===== config.mk =====
export PLATFORM = ihp-sg13g2
export DESIGN_NAME = fetch_unit
export DESIGN_NICKNAME = d
export VERILOG_FILES = /design/src/rtl/fetch_pkg.sv /design/src/rtl/fetch_queue.sv /design/src/rtl/fetch_unit.sv
export SDC_FILE = /design/constraint.sdc
export NUM_CORES = 1
export LEC_CHECK = 0
export BUFFER_PORTS_ARGS = -buffer_cell sg13g2_buf_4
export CORE_MARGIN = 25
export CORE_UTILIZATION = 59
export DETAILED_ROUTE_END_ITERATION = 12
export PLACE_DENSITY = 0.84
export SLEW_MARGIN = 0
export SYNTH_ARGS = -nofsm -noshare
export SYNTH_HDL_FRONTEND = slang
export SYNTH_SLANG_ARGS = --single-unit

===== constraint.sdc =====
create_clock -name clk -period 3.3 [get_ports clk]
set_input_delay 0.495 -clock clk [delete_from_list [all_inputs] [get_ports clk]]
set_output_delay 0.495 -clock clk [all_outputs]
set_load 0.03 [all_outputs]

===== src/rtl/fetch_pkg.sv =====
// fetch_pkg
//   Shared definitions for the instruction-fetch slice: default reset PC,
//   PC increment, instruction width and the fetch-queue entry layout.
package fetch_pkg;

  localparam logic [31:0] RESET_PC_DEFAULT = 32'h0000_0000;
  localparam logic [31:0] PC_STEP          = 32'd4;
  localparam int          INSTR_W          = 32;

  // One queued fetch: the byte address it was read from and the word itself.
  typedef struct packed {
    logic [31:0]        pc;
    logic [INSTR_W-1:0] instr;
  } fetch_entry_t;

endpackage


===== src/rtl/fetch_queue.sv =====
// fetch_queue
//   Parameterised synchronous FIFO (circular buffer) holding fetched
//   instructions in order.
//   Ports:
//     clk, rst_n  clock, asynchronous active-low reset
//     push, din   write din at the tail (accepted when not full, or when a
//                 pop frees a slot in the same cycle)
//     pop, dout   retire the head; dout always shows the head slot
//     flush       empty the queue; overrides push and pop
//     full, empty occupancy flags
module fetch_queue
  import fetch_pkg::*;
#(
  parameter int DATA_W = $bits(fetch_entry_t),
  parameter int DEPTH  = 2
) (
  input  logic              clk,
  input  logic              rst_n,
  input  logic              push,
  input  logic              pop,
  input  logic              flush,
  input  logic [DATA_W-1:0] din,
  output logic [DATA_W-1:0] dout,
  output logic              full,
  output logic              empty
);

  localparam int PTR_W = $clog2(DEPTH);

  logic [DATA_W-1:0] mem [DEPTH];
  logic [PTR_W-1:0]  wr_ptr;
  logic [PTR_W-1:0]  rd_ptr;
  logic [PTR_W:0]    count;
  logic              do_push;
  logic              do_pop;

  // Self-protecting: a pop on empty is ignored, and a push on full is only
  // taken when the same-cycle pop frees the head slot.
  assign do_pop  = pop & ~empty;
  assign do_push = push & (~full | do_pop);

  assign full  = (count == (PTR_W+1)'(DEPTH));
  assign empty = (count == '0);
  assign dout  = mem[rd_ptr];

  // Storage is cleared on reset so the head reads as zero while empty.
  always_ff @(posedge clk or negedge rst_n) begin
    if (!rst_n) begin
      wr_ptr <= '0;
      rd_ptr <= '0;
      count  <= '0;
      for (int i = 0; i < DEPTH; i++) begin
        mem[i] <= '0;
      end
    end else if (flush) begin
      wr_ptr <= '0;
      rd_ptr <= '0;
      count  <= '0;
    end else begin
      if (do_push) begin
        mem[wr_ptr] <= din;
        wr_ptr      <= wr_ptr + PTR_W'(1);
      end
      if (do_pop) begin
        rd_ptr <= rd_ptr + PTR_W'(1);
      end
      case ({do_push, do_pop})
        2'b10:   count <= count + (PTR_W+1)'(1);
        2'b01:   count <= count - (PTR_W+1)'(1);
        default: count <= count;
      endcase
    end
  end

endmodule


===== src/rtl/fetch_unit.sv =====
// fetch_unit
//   Instruction-fetch stage: owns the PC, addresses instruction memory,
//   queues returned words with their PC and hands them to decode over a
//   valid/ready handshake. A branch pulse flushes the queue and redirects.
//   Ports:
//     clk, rst_n                 clock, asynchronous active-low reset
//     imem_addr                  word address (pc >> 2), from the PC register only
//     imem_rd                    instruction word for imem_addr (combinational)
//     branch_valid/branch_target redirect pulse and byte target
//     inst_valid/inst/inst_pc    queue head presented to decode
//     inst_ready                 decode accepts the head
module fetch_unit
  import fetch_pkg::*;
#(
  parameter logic [31:0] RESET_PC    = RESET_PC_DEFAULT,
  parameter int          QUEUE_DEPTH = 2,
  parameter int          IMEM_AW     = 32
) (
  input  logic               clk,
  input  logic               rst_n,
  output logic [IMEM_AW-1:0] imem_addr,
  input  logic [31:0]        imem_rd,
  input  logic               branch_valid,
  input  logic [31:0]        branch_target,
  output logic               inst_valid,
  output logic [31:0]        inst,
  output logic [31:0]        inst_pc,
  input  logic               inst_ready
);

  logic [31:0]  pc;
  logic [31:0]  tgt_aligned;
  logic         pop;
  logic         push;
  logic         q_full;
  logic         q_empty;
  fetch_entry_t q_din;
  fetch_entry_t q_dout;

  assign tgt_aligned = branch_target & ~32'h0000_0003;

  // Address comes straight from the PC register, so decode's ready never
  // reaches memory combinationally. The cast zero-extends when IMEM_AW
  // exceeds the 30 meaningful word-address bits.
  assign imem_addr = IMEM_AW'(pc >> 2);

  assign inst_valid = ~q_empty;
  assign inst       = q_dout.instr;
  assign inst_pc    = q_dout.pc;

  // A branch squashes both sides of the handshake for this cycle.
  assign pop  = inst_valid & inst_ready;
  assign push = ~branch_valid & (~q_full | pop);

  assign q_din = '{pc: pc, instr: imem_rd};

  // ---- fetch stage: PC update ----
  always_ff @(posedge clk or negedge rst_n) begin
    if (!rst_n) begin
      pc <= RESET_PC;
    end else if (branch_valid) begin
      pc <= tgt_aligned;
    end else if (push) begin
      pc <= pc + PC_STEP;
    end
  end

  // ---- queue stage: fetched words wait here for decode ----
  fetch_queue #(
    .DATA_W ($bits(fetch_entry_t)),
    .DEPTH  (QUEUE_DEPTH)
  ) u_queue (
    .clk   (clk),
    .rst_n (rst_n),
    .push  (push),
    .pop   (pop & ~branch_valid),
    .flush (branch_valid),
    .din   (q_din),
    .dout  (q_dout),
    .full  (q_full),
    .empty (q_empty)
  );

endmodule


===== ihp-sg13g2_excerpts/config.mk =====
# Some lines of ihp-sg13g2/config.mk
# The design's config.mk overrides what is set with ?=.
export DONT_USE_CELLS += \
sg13g2_lgcp_1 \
sg13g2_sighold \
sg13g2_slgcp_1 \
sg13g2_dfrbp_2
export CORE_MARGIN ?= 17.5
export PLACE_DENSITY ?= 0.65
export MIN_ROUTING_LAYER    ?= Metal2
export MAX_ROUTING_LAYER    ?= Metal5

===== ihp-sg13g2_excerpts/tech.lef =====
# Some lines of ihp-sg13g2/lef/sg13g2_tech.lef
LAYER Metal2
  TYPE ROUTING ;
  DIRECTION VERTICAL ;
  PITCH 0.48 ;
  WIDTH 0.20 ;
END Metal2
LAYER Metal3
  TYPE ROUTING ;
  DIRECTION HORIZONTAL ;
  PITCH 0.42 ;
  WIDTH 0.20 ;
END Metal3
LAYER Metal4
  TYPE ROUTING ;
  DIRECTION VERTICAL ;
  PITCH 0.48 ;
  WIDTH 0.20 ;
END Metal4
LAYER Metal5
  TYPE ROUTING ;
  DIRECTION HORIZONTAL ;
  PITCH 0.42 ;
  WIDTH 0.20 ;
END Metal5
# Some lines of ihp-sg13g2/lef/sg13g2_stdcell.lef
SITE CoreSite
  CLASS CORE ;
  SIZE 0.48 BY 3.78 ;
END CoreSite

===== ihp-sg13g2_excerpts/setRC.tcl =====
# Some lines of ihp-sg13g2/setRC.tcl
# Resistance in kohm and capacitance in pF, per um of wire. Final timing uses extracted values instead.
set_layer_rc -layer Metal2 -resistance 2.53519E-03 -capacitance 1.69121E-04
set_layer_rc -layer Metal3 -resistance 1.54329E-03 -capacitance 1.82832E-04
set_layer_rc -layer Metal4 -resistance 6.31424E-04 -capacitance 1.66454E-04
set_layer_rc -layer Metal5 -resistance 6.84051E-04 -capacitance 8.57431E-05
set_wire_rc -signal -resistance 2.07259E-03 -capacitance 1.73072E-04
set_wire_rc -clock -resistance 2.48603E-03 -capacitance 1.44812E-04

===== ihp-sg13g2_excerpts/cells.lib =====
/* Parts of the Liberty data used for synthesis and timing (excerpt, values as in the source). It
   holds, for a selection of cell families, the type with the most instances after synthesis of run
   1. Some cells of the worst setup path after synthesis of run 1 are included. Delay tables are
   given for some arcs of that path. Of an arc's conditions, only those that set its delay on the
   path are kept. The other tables are samples, cut to their first index points. Everything else is
   left out. */
/* ihp-sg13g2/lib/sg13g2_stdcell_typ_1p20V_25C.lib */
library (sg13g2_stdcell_typ_1p20V_25C) {
  delay_model : table_lookup;
  capacitive_load_unit (1,pf);
  leakage_power_unit : "1pW";
  time_unit : "1ns";
  voltage_unit : "1V";
  nom_temperature : 25;
  nom_voltage : 1.2;
  operating_conditions (sg13g2_stdcell_typ_1p20V_25C) {
    process : 1;
    temperature : 25;
    voltage : 1.2;
  }
  lu_table_template (TIMING_DELAY_7x7ds1) {
    variable_1 : input_net_transition;
    variable_2 : total_output_net_capacitance;
  }
  power_lut_template (passive_POWER_7x1ds1) {
    variable_1 : input_transition_time;
  }
  cell (sg13g2_dfrbpq_1) {
    area : 48.9888;
    cell_leakage_power : 510.516;
    pin (Q) {
      direction : "output";
      function : "IQ";
    }
    pin (CLK) {
      direction : "input";
      capacitance : 0.00276968;
      rise_capacitance : 0.00296935;
      fall_capacitance : 0.00253673;
      internal_power () {
        rise_power (passive_POWER_7x1ds1) {
          index_1 ("0.0186, 0.0966");
          values ( \
            "0.0110468, 0.0106605" \
          );
        }
      }
    }
    pin (D) {
      direction : "input";
      capacitance : 0.00141962;
      rise_capacitance : 0.00140953;
      fall_capacitance : 0.00142972;
    }
    pin (RESET_B) {
      direction : "input";
      capacitance : 0.00508666;
      rise_capacitance : 0.00509659;
      fall_capacitance : 0.00507838;
    }
    ff (IQ,IQN) {
      clear : "RESET_B'";
      clocked_on : "CLK";
      next_state : "D";
    }
  }
  cell (sg13g2_mux2_1) {
    area : 18.144;
    cell_leakage_power : 246.339;
    pin (X) {
      direction : "output";
      function : "(!S*A0)+(S*A1)";
    }
    pin (A0) {
      direction : "input";
      capacitance : 0.00278055;
      rise_capacitance : 0.00282301;
      fall_capacitance : 0.00273808;
    }
    pin (A1) {
      direction : "input";
      capacitance : 0.00288461;
      rise_capacitance : 0.0029269;
      fall_capacitance : 0.00284232;
    }
    pin (S) {
      direction : "input";
      capacitance : 0.00505031;
      rise_capacitance : 0.00509659;
      fall_capacitance : 0.00500403;
    }
  }
  cell (sg13g2_mux2_2) {
    area : 19.9584;
    pin (X) {
      direction : "output";
      function : "(!S*A0)+(S*A1)";
      timing () {
        related_pin : "S";
        timing_sense : negative_unate;
        timing_type : combinational;
        when : "(A0 * !A1)";
        cell_fall (TIMING_DELAY_7x7ds1) {
          index_1 ("0.0186, 0.0966, 0.174, 0.3294, 0.6408, 1.263, 2.5074");
          index_2 ("0.001, 0.0468, 0.078, 0.1296, 0.216, 0.36, 0.6");
          values ( \
            "0.15996, 0.238554, 0.27659, 0.335951, 0.43254, 0.592519, 0.858846", \
            "0.193317, 0.272163, 0.310003, 0.369416, 0.466192, 0.626262, 0.892759", \
            "0.214624, 0.293276, 0.331283, 0.390525, 0.48729, 0.647503, 0.913652", \
            "0.245266, 0.323874, 0.36169, 0.42102, 0.517797, 0.677954, 0.944068", \
            "0.28999, 0.36845, 0.406695, 0.465923, 0.56268, 0.722743, 0.98889", \
            "0.352524, 0.431608, 0.469421, 0.528779, 0.62552, 0.785975, 1.05203", \
            "0.437078, 0.517357, 0.555379, 0.61486, 0.71183, 0.872073, 1.13843" \
          );
        }
      }
    }
    pin (A0) {
      direction : "input";
      capacitance : 0.00277208;
      rise_capacitance : 0.00281155;
      fall_capacitance : 0.0027326;
    }
    pin (A1) {
      direction : "input";
      capacitance : 0.00287527;
      rise_capacitance : 0.00291488;
      fall_capacitance : 0.00283566;
    }
    pin (S) {
      direction : "input";
      capacitance : 0.00504218;
      rise_capacitance : 0.0050886;
      fall_capacitance : 0.00499575;
    }
  }
  cell (sg13g2_nand2_1) {
    area : 7.2576;
    cell_leakage_power : 81.2456;
    pin (Y) {
      direction : "output";
      function : "!(A*B)";
    }
    pin (A) {
      direction : "input";
      capacitance : 0.00288593;
      rise_capacitance : 0.00292764;
      fall_capacitance : 0.00284422;
    }
    pin (B) {
      direction : "input";
      capacitance : 0.00297812;
      rise_capacitance : 0.00309603;
      fall_capacitance : 0.0028602;
    }
  }
  cell (sg13g2_nor2_1) {
    area : 7.2576;
    pin (Y) {
      direction : "output";
      function : "!(A+B)";
      timing () {
        related_pin : "A";
        timing_sense : negative_unate;
        timing_type : combinational;
        cell_fall (TIMING_DELAY_7x7ds1) {
          index_1 ("0.0186, 0.0966, 0.174, 0.3294, 0.6408, 1.263, 2.5074");
          index_2 ("0.001, 0.0234, 0.039, 0.0648, 0.108, 0.18, 0.3");
          values ( \
            "0.025147, 0.0766595, 0.111257, 0.168277, 0.263659, 0.422567, 0.687349", \
            "0.0514367, 0.123247, 0.160424, 0.218452, 0.313842, 0.472716, 0.7375", \
            "0.0665129, 0.158645, 0.202051, 0.265063, 0.362905, 0.521918, 0.786488", \
            "0.0866908, 0.21205, 0.267323, 0.343777, 0.45335, 0.618683, 0.883989", \
            "0.113926, 0.290583, 0.365769, 0.466, 0.602317, 0.793894, 1.07699", \
            "0.148626, 0.400171, 0.507214, 0.64446, 0.829718, 1.07396, 1.41199", \
            "0.191444, 0.541828, 0.697173, 0.897456, 1.15292, 1.49153, 1.93182" \
          );
        }
      }
    }
    pin (A) {
      direction : "input";
      capacitance : 0.00304068;
      rise_capacitance : 0.00301218;
      fall_capacitance : 0.00306918;
    }
    pin (B) {
      direction : "input";
      capacitance : 0.00291906;
      rise_capacitance : 0.00299277;
      fall_capacitance : 0.00284534;
    }
  }
}

=== Word-level counts from Yosys, hierarchy flattened ===
Index checks and enable logic that the tools add are counted.
W data, S select, Z words.

* Bits in registers: 164
* Input port bits: 68
* Output and inout port bits: 97
* Word-level logic and storage cells: 50

* Muxes and demuxes: 14
* Equality and inequality tests: 3
* Add/subtract/negate cells: 5
* Reductions and logical operators: 7
* Bitwise logic cells: 12
* $lt $le $gt $ge: 3

{| class="wikitable"
|+ Operator list
! cell !! number
|-
| $mux W64 || 4
|-
| $bwmux W128 || 1
|-
| $demux W64 S1 || 1
|-
| $mux W32 || 2
|-
| $add A32 B3 Y32 const B || 1
|-
| $reduce_bool A2 Y1 || 3
|-
| $and A1 B1 Y1 || 5
|-
| $eq A2 B2 Y1 const B || 2
|-
| $ge A2 B2 Y1 const B || 2
|-
| $mux W1 || 4
|-
| $not A1 Y2 || 2
|-
| $pmux W2 S2 || 1
|-
| $not A1 Y1 || 3
|-
| $reduce_bool A3 Y1 || 1
|-
| $add A1 B1 Y1 const B || 2
|-
| $add A2 B1 Y2 const B || 1
|-
| $eq A2 B1 Y1 const B || 1
|-
| $logic_not A2 Y1 || 1
|-
| $lt A2 B1 Y1 const B || 1
|-
| $mux W2 || 1
|-
| $or A1 B1 Y1 || 2
|-
| $reduce_and A2 Y1 || 1
|-
| $sub A2 B1 Y2 const B || 1
|-
| $logic_and A1 B1 Y1 || 1
|}

=== Depth between registers and ports, before layout ===
Gate-level depths: netlist of run 1.

* Word-level depth: 10
* Mapped depth: 8

=== Hierarchy ===
From an unflattened synthesis of run 1, not the netlist that was laid out.

* Cells, all modules: 577
* Area total of the unflattened synthesis: 13,918.2 um2

{| class="wikitable"
|+ Modules (own cells, without submodules)
! module !! area an instance (um2) !! cells each !! times used
|-
| fetch_queue || 10,706.8 || 372 || 1
|-
| fetch_unit || 3,211.5 || 205 || 1
|}

=== Least setup slack after synthesis of run 1 ===
Ideal clock, no wire load.

* Path type: input port to flip-flop
* Start: input port inst_ready
* End: register u_queue.mem[108] (netlist bit)
* Path slack: 1.999 ns
* Cell stages on the path: 5
* Data required time: 3.176 ns
* Path buffers: 2
* Library setup time: 0.124 ns
* Arrival: 1.177 ns
* Cell sequence: nor2_1 > nor3_1 > buf_1 > buf_1 > mux2_2

* Longest elaborated chain between the ends: 6

{| class="wikitable"
|+ RTL lines
! element !! line !! source
|-
| start, declared || fetch_unit.sv:28 || <nowiki>input logic inst_ready</nowiki>
|-
| $and A1 B1 Y1 * || fetch_unit.sv:52 || <nowiki>assign pop = inst_valid & inst_ready;</nowiki>
|-
| $and A1 B1 Y1 || fetch_unit.sv:76 || <nowiki>.pop (pop & ~branch_valid),</nowiki>
|-
| $and A1 B1 Y1 || fetch_queue.sv:39 || <nowiki>assign do_pop = pop & ~empty;</nowiki>
|-
| $or A1 B1 Y1 || fetch_queue.sv:40 || <nowiki>assign do_push = push & (~full | do_pop);</nowiki>
|-
| $and A1 B1 Y1 * || fetch_queue.sv:40 ||
|-
| $reduce_and A2 Y1 (no line) * || n/a ||
|-
| end signal, assigned by index || fetch_queue.sv:61 || <nowiki>mem[wr_ptr] <= din;</nowiki>
|-
| end, declared || fetch_queue.sv:30 || <nowiki>logic [DATA_W-1:0] mem [DEPTH];</nowiki>
|}

Every way passes the cells marked *; elsewhere a longest branch is shown, timed or not.
A chain may end at the register's enable or synchronous reset.

=== Final worst setup path of run 1 ===
* Start: register u_queue.rd_ptr
* End: output port inst[19]

* Longest elaborated chain between the ends: 4

{| class="wikitable"
|+ RTL lines
! element !! line !! source
|-
| start, declared || fetch_queue.sv:32 || <nowiki>logic [PTR_W-1:0] rd_ptr;</nowiki>
|-
| start signal, assigned || fetch_queue.sv:65 || <nowiki>rd_ptr <= rd_ptr + PTR_W'(1);</nowiki>
|-
| $not A1 Y2 (implied by the code) || fetch_queue.sv:44 || <nowiki>assign dout = mem[rd_ptr];</nowiki>
|-
| $mux W64 (implied by the code) (3 in series) || fetch_queue.sv:44 ||
|-
| end, declared || fetch_unit.sv:26 || <nowiki>output logic [31:0] inst,</nowiki>
|}

Every way passes these cells. The select of a mux whose other input is x is not followed.

=== Cells and area after synthesis of run 1, for the excerpt's cell types ===
{| class="wikitable"
|+ Cells by type
! cell !! number !! area of all instances (um2)
|-
| mux2_1 || 177 || 3,211.5
|-
| dfrbpq_1 || 158 || 7,740.2
|-
| nand2_1 || 44 || 319.3
|-
| nor2_1 || 8 || 58.1
|-
| mux2_2 || 2 || 39.9
|-
| other types (25) || 185 || 2,050.3
|-
| all cells || 574 || 13,419.3
|}

=== Slew, load and delay along the worst setup path after synthesis of run 1 ===
Ideal clock, no wire load.

* Path type: input port to flip-flop
* Input arrival: 0.4950 ns

{| class="wikitable"
|+ Arc by arc
! cell !! arc !! edges !! input slew (ns) !! fanout !! output load (pF) !! arc delay (ns) !! arrival at the output (ns)
|-
| nor2_1 || A -> Y || rise -> fall || 0.0000 || 1 || 0.0028 || 0.0227 || 0.5177
|-
| nor3_1 || C -> Y || fall -> rise || 0.0221 || 1 || 0.0023 || 0.0677 || 0.5854
|-
| buf_1 || A -> X || rise -> rise || 0.0702 || 8 || 0.0240 || 0.1393 || 0.7246
|-
| buf_1 || A -> X || rise -> rise || 0.1061 || 10 || 0.0510 || 0.2288 || 0.9534
|-
| mux2_2 || S -> X || rise -> fall || 0.2150 || 1 || 0.0014 || 0.2234 || 1.1769
|}

* Arrival: 1.1769 ns
* Data required time: 3.1760 ns
* Path slack: 1.9991 ns

==> results.ini, run 1 <==
[outcome]
status=complete, but fails checks
violations=max-fanout violations

[route]
drc_errors=0
drt-initial-drc-count=221
dr.pass1.iters=4
wirelength_um=26120
vias=5016
ant_nets=0
viasPerCell=6.208
routedWlPerCell_um=32.33

[floorplanning]
fp.dieArea_um2=40330
initial_core_util_pct=60.59
die_w_um=200.8
num_io_pins=165
taps=0
die_h_um=200.8
row_count=39
coreArea_um2=22150

[cells_and_area]
final_cell_mix=mux2_1, buf_4, dfrbpq_1
final_common_cell=mux2_1
area_delta_synth_final_pct=28.50
final_util_pct=77.86
drive_above_1_share_pct=27.48
diodes=0
nets=876

[clock_network]
cts-buffers-inserted=49
cts-root-buf=buf_8
clk_path_buf_depth=3
postCtsSetupBuffers=0
clk_pin_slew_ns=0.02
clk_latency_ns=0.37
clock-sinks=158
hold_buffers=0
cts_tree=built
ctsResizeCount=0
ctsHtreeMaxLevel=5

[synthesis]
synth_cell_types=30
yosysWarnings=1
netlist.area_leader.share_pct=57.68
synth_cells=574
synth.largest_area_cell=dfrbpq_1
synth.avg_cell_area_um2=23.38
seq_area_frac_synth_pct=57.68
synth.area.top_cells=dfrbpq_1, mux2_1, xnor2_1
ys.flop_type=dfrbpq_1
synth_area_um2=13420
ys_ff_latch=158

[setup_path]
crit_type=register to primary output
cp.arrival_ns=1.61
reg2regPathDepth=8
timing.rr.start=u_queue.count[1]$_DFFE_PN0P_
critPathCaptureType=primary output
cp.required_ns=2.80
crit_fanout=8
reg2reg_to=u_queue.mem[55]$_DFFE_PN0P_
start_kind=register
ff2ff_setup_slack_ns=1.52

[place]
dp_hpwl_um=20410
gp_congestion=0.5488
port_buffers=158

[pwr]
p_leak_nw=488.7
powerDensity_nw_per_um2=376.2
ir_drop_mv=3.715

[global_route]
antenna_found_initial=0
grt_max_degree=17
grt_pass1_vias=5575
grt_overflow=0
grt_first_pass_wirelength_um=40060
grt.total_usage_pct=8.750

[timing]
rsz0062_at_grt=false
setup_tns_ns=0
final-hold-violation-count=0
layout_min_cycle_time_ns=2.104
fin_skew_ns=0.007026
tightest_slew_ns=0.7393
fin_crit_sh_pct=63.75
hold_slack_ns=0.2834
max-slew-margin-rel_pct=70.52
drv_fanout=1
fmax_mhz=475.3
finalMaxSlewViolations=0
setup_viol=0

[worst_hold_path]
hp-class=register to register
hold_path_depth=2
hold-path-endpoint=u_queue.mem[41]$_DFFE_PN0P_
holdCritStartpoint=u_queue.mem[41]$_DFFE_PN0P_

[flow_run]
max_cap_viol_count=0

synth_stat cells (all sizes together), types with 2 or more instances:
cell	count
dfrbpq	158
mux2	179
nor3	9
nor2	8
nor2b	2
nand4	7
xor2	6
and3	2
nand2b	3
xnor2	26
inv	9
buf	52
or2	3
nor4	15
nand3	8
nand2	44
o21ai	37
power breakdown:
part / internal (mW) / total (mW) / switching (mW)
Sequential: 3.09 / 3.26 / 0.168
Clock: 1.44 / 2.06 / 0.623
Combinational: 0.620 / 1.17 / 0.548
how the worst max path moves through the flow:
stage | start | endpoint | depth (start not counted)
2_1_floorplan | inst_ready | u_queue.mem[108]$_DFFE_PN0P_ | 5
3_3_place_gp | inst_ready | u_queue.mem[79]$_DFFE_PN0P_ | 6
3_5_place_dp | inst_ready | u_queue.mem[83]$_DFFE_PN0P_ | 6
4_1_cts | u_queue.rd_ptr$_DFFE_PN0P_ | inst[19] | 5
5_1_grt | u_queue.rd_ptr$_DFFE_PN0P_ | inst_pc[26] | 5
6_report | u_queue.rd_ptr$_DFFE_PN0P_ | inst[19] | 5
worst max-delay path: stages (launching register included):
cell and delay (ns):
dfrbpq_1 0.21, buf_1 0.20, buf_1 0.24, buf_1 0.27
mux2_1 0.23, buf_4 0.10
layout make-up:
type | instances | area (um^2)
clock buffers | 49 | 1504
clock inverters | 2 | 10.89
fillers | 745 | 4904
inverters | 9 | 48.99
multi-input cells | 354 | 5073
flip-flops and latches | 158 | 7740
tie cells | 4 | 29.03
repair buffers | 232 | 2838
stage by stage:
stage / setup slack [ns] / power [mW] / instances / instance area [um^2]
finish: 1.196 / 6.488 / 808 / 17240
detailed placement: 1.245 / 4.454 / 757 / 15730
CTS: 1.145 / 6.522 / 808 / 17240
global route: 1.055 / 6.706 / 808 / 17240
global placement: 1.171 / 4.418 / 757 / 15730
floorplan: 1.999 / 3.947 / 577 / 13440
layer usage:
layer | GRT usage [%] | wire length (um)
Metal2 | 21.25 | 13700
Metal3 | 14.42 | 12200
Metal4 | 0.04435 | 223
Metal5 | 0 | 0
cells by family (layout without fill, tap and decap cells):
group                     Yosys count  in the layout  share of synthesized area, %
other                               1              4                       0.05408
xor gates and xnor gates           32             32                         3.461
buffers and inverters              61            292                         4.462
AOI/OAI and AO/OA                  38             38                         2.596
DFF                               158            158                         57.68
muxes                             179            179                         24.23
and+or+nand+nor                   105            105                         7.518
registers in the layout, summed over array words and instances, names as in the netlist:
| name | cells |
|---|---|
| u_queue.rd_ptr | 1 |
| u_queue.wr_ptr | 1 |
| u_queue.mem | 124 |
| pc | 30 |
| u_queue.count | 2 |
No activity file was read; power rests on OpenSTA's default activity.
==> run 2: changes to the inputs <==
Settings changed: CORE_UTILIZATION 59 to 55, PLACE_DENSITY 0.84 to 0.79.
Clock period 3.3 ns to 1.97 ns, I/O delays scaled along.
==> run 2 against run 1 <==
Effect of this change: clock skew rose by 0.00070 ns; die area is 5.4% higher; final area increased by 0.43%; largest cell class unchanged; sequential share of layout area down 0.19 points; highest routed layer is now Metal5; sequential cell count unchanged; routed wire length increased by 3.3%; total power grew 68%; the flow still finishes with violations (max-fanout violations); global-route usage down 0.22 points; hold slack worse by 0.19 ns.
==> results.ini, run 2 (synthesis results as in run 1) <==
[floorplanning]
taps=0  ; unchanged
row_count=40  ; +2.6%
fp.dieArea_um2=42520  ; +5.4%
coreArea_um2=23510  ; +6.2%
die_w_um=206.2  ; +2.7%
num_io_pins=165  ; unchanged
initial_core_util_pct=57.07  ; -3.5 points
die_h_um=206.2  ; +2.7%

[timing]
drv_fanout=1  ; unchanged
finalMaxSlewViolations=0  ; unchanged
max-slew-margin-rel_pct=78.30  ; +7.8 points
final-hold-violation-count=0  ; unchanged
layout_min_cycle_time_ns=1.710
setup_tns_ns=0  ; unchanged
rsz0062_at_grt=false
setup_viol=0  ; unchanged
fin_crit_sh_pct=86.82
fmax_mhz=584.7
fin_skew_ns=0.007723  ; +0.0006969 ns
tightest_slew_ns=0.5440  ; -0.1953 ns

[setup_path]
cp.arrival_ns=1.41  ; -0.20 ns
crit_type=register to primary output
cp_slowest_cell=dfrbpq_1
cp.required_ns=1.67  ; -1.13 ns
crit_chain=buf_1 > buf_2 > mux2_1 > buf_4
cp_top_family=buffers and inverters
start_kind=register
crit_buf_inv=3  ; -1
cp_slowest_stage_delay_ns=0.29  ; +0.02 ns
critPathCaptureType=primary output
crit_fanout=8  ; unchanged

[global_route]
grt_max_degree=17  ; unchanged
grt_first_pass_wirelength_um=40920  ; +2.2%
grt.total_usage_pct=8.529  ; -0.22 points
grt_pass1_vias=5613  ; +0.68%
grt_overflow=0  ; unchanged
antenna_found_initial=0  ; unchanged

[route]
routedWlPerCell_um=33.11  ; +2.4%
ant_nets=0  ; unchanged
drc_errors=0  ; unchanged
dr.pass1.iters=4  ; unchanged
metal3WireLength_um=12450  ; +2.0%
wirelength_um=26980  ; +3.3%
vias=5088  ; +1.4%
wl_metal4_um=186  ; -17%
metal2Wirelength_um=14340  ; +4.6%
drt-initial-drc-count=236  ; +6.8%
viasPerCell=6.243  ; +0.56%

[clock_network]
ctsHtreeMaxLevel=5  ; unchanged
clk_latency_ns=0.37  ; about the same
ctsResizeCount=0  ; unchanged
clk_pin_slew_ns=0.03  ; about the same
cts_tree=built
clock-sinks=158  ; unchanged
hold_buffers=0  ; unchanged
clk_path_buf_depth=3  ; unchanged
postCtsSetupBuffers=0  ; unchanged
cts-buffers-inserted=49  ; unchanged
cts-root-buf=buf_8

[place]
dp_hpwl_um=20830  ; +2.0%
dpl_cell_area_um2=15800  ; +0.47%
port_buffers=158  ; unchanged
gp_congestion=0.5572  ; +1.5%
place_inst=764  ; +0.92%

[cells_and_area]
diodes=0  ; unchanged
area_delta_synth_final_pct=29.06
nFillCells=939  ; +26%
fin_cells=815  ; +0.87%
largest_register_ffs=124  ; unchanged
fin_area_um2=17320  ; +0.43%
nets=883  ; +0.80%
top_register=u_queue.mem
reg_top3=u_queue.mem (124), pc (30), u_queue.count (2)
final_util_pct=73.65  ; -4.2 points
multiInputGateArea_um2=5073  ; unchanged
drive_above_1_share_pct=28.47  ; +0.99 points
seq_area_um2=7740  ; unchanged
final_cell_mix=mux2_1, buf_4, dfrbpq_1
final_common_cell=mux2_1

[worst_hold_path]
hp-class=input pin to register

[flow_run]
max_cap_viol_count=0  ; unchanged

[outcome]
status=complete, but fails checks
violations=max-fanout violations

[pwr]
p_leak_nw=551.3  ; +13%
ir_drop_mv=8.249  ; +120%
powerDensity_nw_per_um2=629.6  ; +67%

-- run 2: final timing paths --
check                                            start  depth (start not counted)                          end  slack [ns]
max                         u_queue.rd_ptr$_DFFE_PN0P_                          4                     inst[20]        0.26
min                                   branch_target[7]                          3            pc[7]$_DFFE_PN0P_        0.09
max reg2reg                         pc[10]$_DFFE_PN0P_                          5           pc[30]$_DFFE_PN0P_        0.44
min reg2reg                u_queue.mem[46]$_DFFE_PN0P_                          2  u_queue.mem[46]$_DFFE_PN0P_        0.29
max in group asynchronous                        rst_n                          4   u_queue.mem[5]$_DFFE_PN0P_        1.18
min in group asynchronous                        rst_n                          2           pc[13]$_DFFE_PN0P_        0.29
-- run 2: cell type report --
class / instances / share of cell area [%]
repair buffers: 239 / 16.82
multi-input cells: 354 / 29.29
flip-flops and latches: 158 / 44.69
inverters: 9 / 0.2829
tie cells: 4 / 0.1676
clock buffers: 49 / 8.685
clock inverters: 2 / 0.06286
-- run 2: power by group --
part | total, mW | internal (mW) | switching [mW]
clock | 3.48 | 2.41 | 1.07
sequential | 5.45 | 5.18 | 0.275
combinational | 1.97 | 1.05 | 0.928
-- run 2: stage by stage --
step / hold slack, ns / setup slack (ns) / total power [mW]
after floorplan: 0.2626 / 0.6824 / 6.611
after global placement: 0.2721 / 0.4792 / 7.409
after detailed placement: 0.2791 / 0.4477 / 7.471
after CTS: 0.05875 / 0.2306 / 10.97
after global routing: 0.05878 / 0.1562 / 11.28
final: 0.08888 / 0.2597 / 10.90
-- run 2: per-layer routing --
metal / up-vias / GRT usage [%] / share of wire, %
Metal3: 43 / 13.96 / 46
Metal4: 3 / 0 / 0.69
Metal5: - / 0 / 0.048
Metal1: 2614 / - / -
Metal2: 2428 / 20.87 / 53
-- run 2: worst min-delay path, delay by kind of cell --
kind	cells	cell delay, ns
buffers and inverters	1	0.06
AND/OR/NAND/NOR	1	0.03
AO/OA/AOI/OAI	1	0.04
==> run 3: changes to the inputs <==
Settings changed: MAX_ROUTING_LAYER set to Metal4.
==> run 3 against run 2 <==
Effect of this change: the run still ends with max-fanout violations unresolved; first-iteration DRC count decreased by 3.4%; combinational power about the same; sequential share of layout area unchanged; final area unchanged; cell count unchanged; clock power about the same; routed wire length decreased by 0.13%; clock-buffer cell count unchanged; die area unchanged; via count decreased by 0.75%; core utilization unchanged; clock skew increased by 0.0011 ns; largest power group unchanged.
==> results.ini, run 3 (synthesis results as in run 1) <==
[outcome]
status=complete, but fails checks
violations=max-fanout violations

[cells_and_area]
reg_top3=u_queue.mem (124), pc (30), u_queue.count (2)
multiInputGateArea_um2=5073  ; unchanged
final_util_pct=73.65  ; unchanged
final_cell_mix=mux2_1, buf_4, dfrbpq_1
top_register=u_queue.mem
nFillCells=939  ; unchanged
area_delta_synth_final_pct=29.06  ; unchanged
drive_above_1_share_pct=28.47  ; unchanged
largest_register_ffs=124  ; unchanged
diodes=0  ; unchanged
final_common_cell=mux2_1
nets=883  ; unchanged
seq_area_um2=7740  ; unchanged

[pwr]
power_frac_seq_pct=50.0  ; about the same
pwr-share-comb_pct=18.1  ; about the same
switching_share_pct=20.85  ; about the same
p_int_mw=8.632  ; about the same
power.total_mw=10.91  ; about the same
ir_drop_mv=8.266  ; +0.21%
power.net_switching_mw=2.274  ; +0.10%
p_leak_nw=551.3  ; unchanged
powerDensity_nw_per_um2=629.8  ; about the same
clockPowerShare_pct=31.9  ; about the same

[clock_network]
postCtsSetupBuffers=0  ; unchanged
hold_buffers=0  ; unchanged
ctsHtreeMaxLevel=5  ; unchanged
clk_path_buf_depth=3  ; unchanged
ctsResizeCount=0  ; unchanged
cts-root-buf=buf_8
cts_tree=built
cts-buffers-inserted=49  ; unchanged
clock-sinks=158  ; unchanged
clk_latency_ns=0.37  ; about the same
clk_pin_slew_ns=0.03  ; about the same

[timing]
hold_slack_ns=0.08622  ; -0.002665 ns
setup_viol=0  ; unchanged
drv_fanout=1  ; unchanged
tightest_slew_ns=0.5320  ; -0.01199 ns
fin_ws_ns=0.2626  ; +0.002889 ns
fin_skew_ns=0.008840  ; +0.001116 ns
fin_crit_sh_pct=86.67  ; -0.15 points
finalMaxSlewViolations=0  ; unchanged
setup_tns_ns=0  ; unchanged
layout_min_cycle_time_ns=1.707  ; -0.002889 ns
max-slew-margin-rel_pct=78.78  ; +0.48 points
rsz0062_at_grt=false
fmax_mhz=585.7  ; +0.17%
final-hold-violation-count=0  ; unchanged

[setup_path]
cp_slowest_stage_delay_ns=0.29  ; about the same
start_kind=register
crit_type=register to primary output
critPathCaptureType=primary output
cp.arrival_ns=1.41  ; about the same
crit_fanout=8  ; unchanged
cp.required_ns=1.67  ; about the same
crit_chain=buf_1 > buf_2 > mux2_1 > buf_4
cp_slowest_cell=dfrbpq_1

[floorplanning]
die_h_um=206.2  ; unchanged
fp.dieArea_um2=42520  ; unchanged
initial_core_util_pct=57.07  ; unchanged
coreArea_um2=23510  ; unchanged
die_w_um=206.2  ; unchanged
taps=0  ; unchanged
row_count=40  ; unchanged
num_io_pins=165  ; unchanged

[route]
metal3WireLength_um=12380  ; -0.55%
metal2Wirelength_um=14280  ; -0.41%
vias=5050  ; -0.75%
drc_errors=0  ; unchanged
wl_metal4_um=291  ; +56%
viasPerCell=6.196  ; -0.75%
routedWlPerCell_um=33.06  ; -0.13%
drt-initial-drc-count=228  ; -3.4%
ant_nets=0  ; unchanged
wirelength_um=26950  ; -0.13%
dr.pass1.iters=4  ; unchanged

[place]
gp_congestion=0.6943  ; +25%
post-place-ws_ns=0.4477  ; unchanged
port_buffers=158  ; unchanged
dp_hpwl_um=20830  ; unchanged

[worst_hold_path]
hp-class=input pin to register

[global_route]
grt_pass1_vias=5633  ; +0.36%
grt_max_degree=17  ; unchanged
grt_first_pass_wirelength_um=41040  ; +0.28%
antenna_found_initial=0  ; unchanged
grt.total_usage_pct=11.82  ; +3.3 points
grt_overflow=0  ; unchanged

[flow_run]
max_cap_viol_count=0  ; unchanged

## run 3: cell counts in the layout (fill, tap and decap cells not counted)
No cell type changed its count.
## run 3: power groups by stage
stage	registers (mW)	clock network, mW	logic [mW]
after floorplan	5.43	0	1.18
after global placement	5.45	0	1.96
after detailed placement	5.49	0	1.99
after CTS	5.46	3.51	2.01
after global routing	5.51	3.67	2.11
final	5.45	3.48	1.97
## run 3: critical path: cells and delay by family (launching register included)
kind / cells / cell delay (ns)
buffers and inverters: 3 / 0.55
DFF: 1 / 0.29
muxes: 1 / 0.20
## run 3: cell type report
type,count,share of cell area (%)
Clock inverter,2,0.06286
Timing Repair Buffer,239,16.82
Sequential cell,158,44.69
Tie cell,4,0.1676
Inverter,9,0.2829
Multi-Input combinational cell,354,29.29
Clock buffer,49,8.685
## run 3: stage by stage
step                instance area (um^2)  instances
floorplan                          13440        577
global placement                   15800        764
detailed placement                 15800        764
CTS                                17320        815
global route                       17320        815
finish                             17320        815
## run 3: worst paths after layout
check,from,to,slack (ns),cells past startpoint
worst max-delay path,u_queue.rd_ptr$_DFFE_PN0P_,inst[20],0.26,4
worst min-delay path,branch_target[7],pc[7]$_DFFE_PN0P_,0.09,3
worst max register to register,pc[11]$_DFFE_PN0P_,pc[30]$_DFFE_PN0P_,0.44,5
worst min register to register,u_queue.mem[54]$_DFFE_PN0P_,u_queue.mem[54]$_DFFE_PN0P_,0.29,2
max in group asynchronous,rst_n,u_queue.mem[5]$_DFFE_PN0P_,1.18,4
min in group asynchronous,rst_n,pc[13]$_DFFE_PN0P_,0.29,2
## run 3: per-layer routing
layer,GRT usage (%),up-vias,share of wire (%)
Metal2,20.96,2388,53
Metal4,0,0,1.1
Metal1,-,2610,-
Metal3,13.92,52,46
Metal5,-,-,0
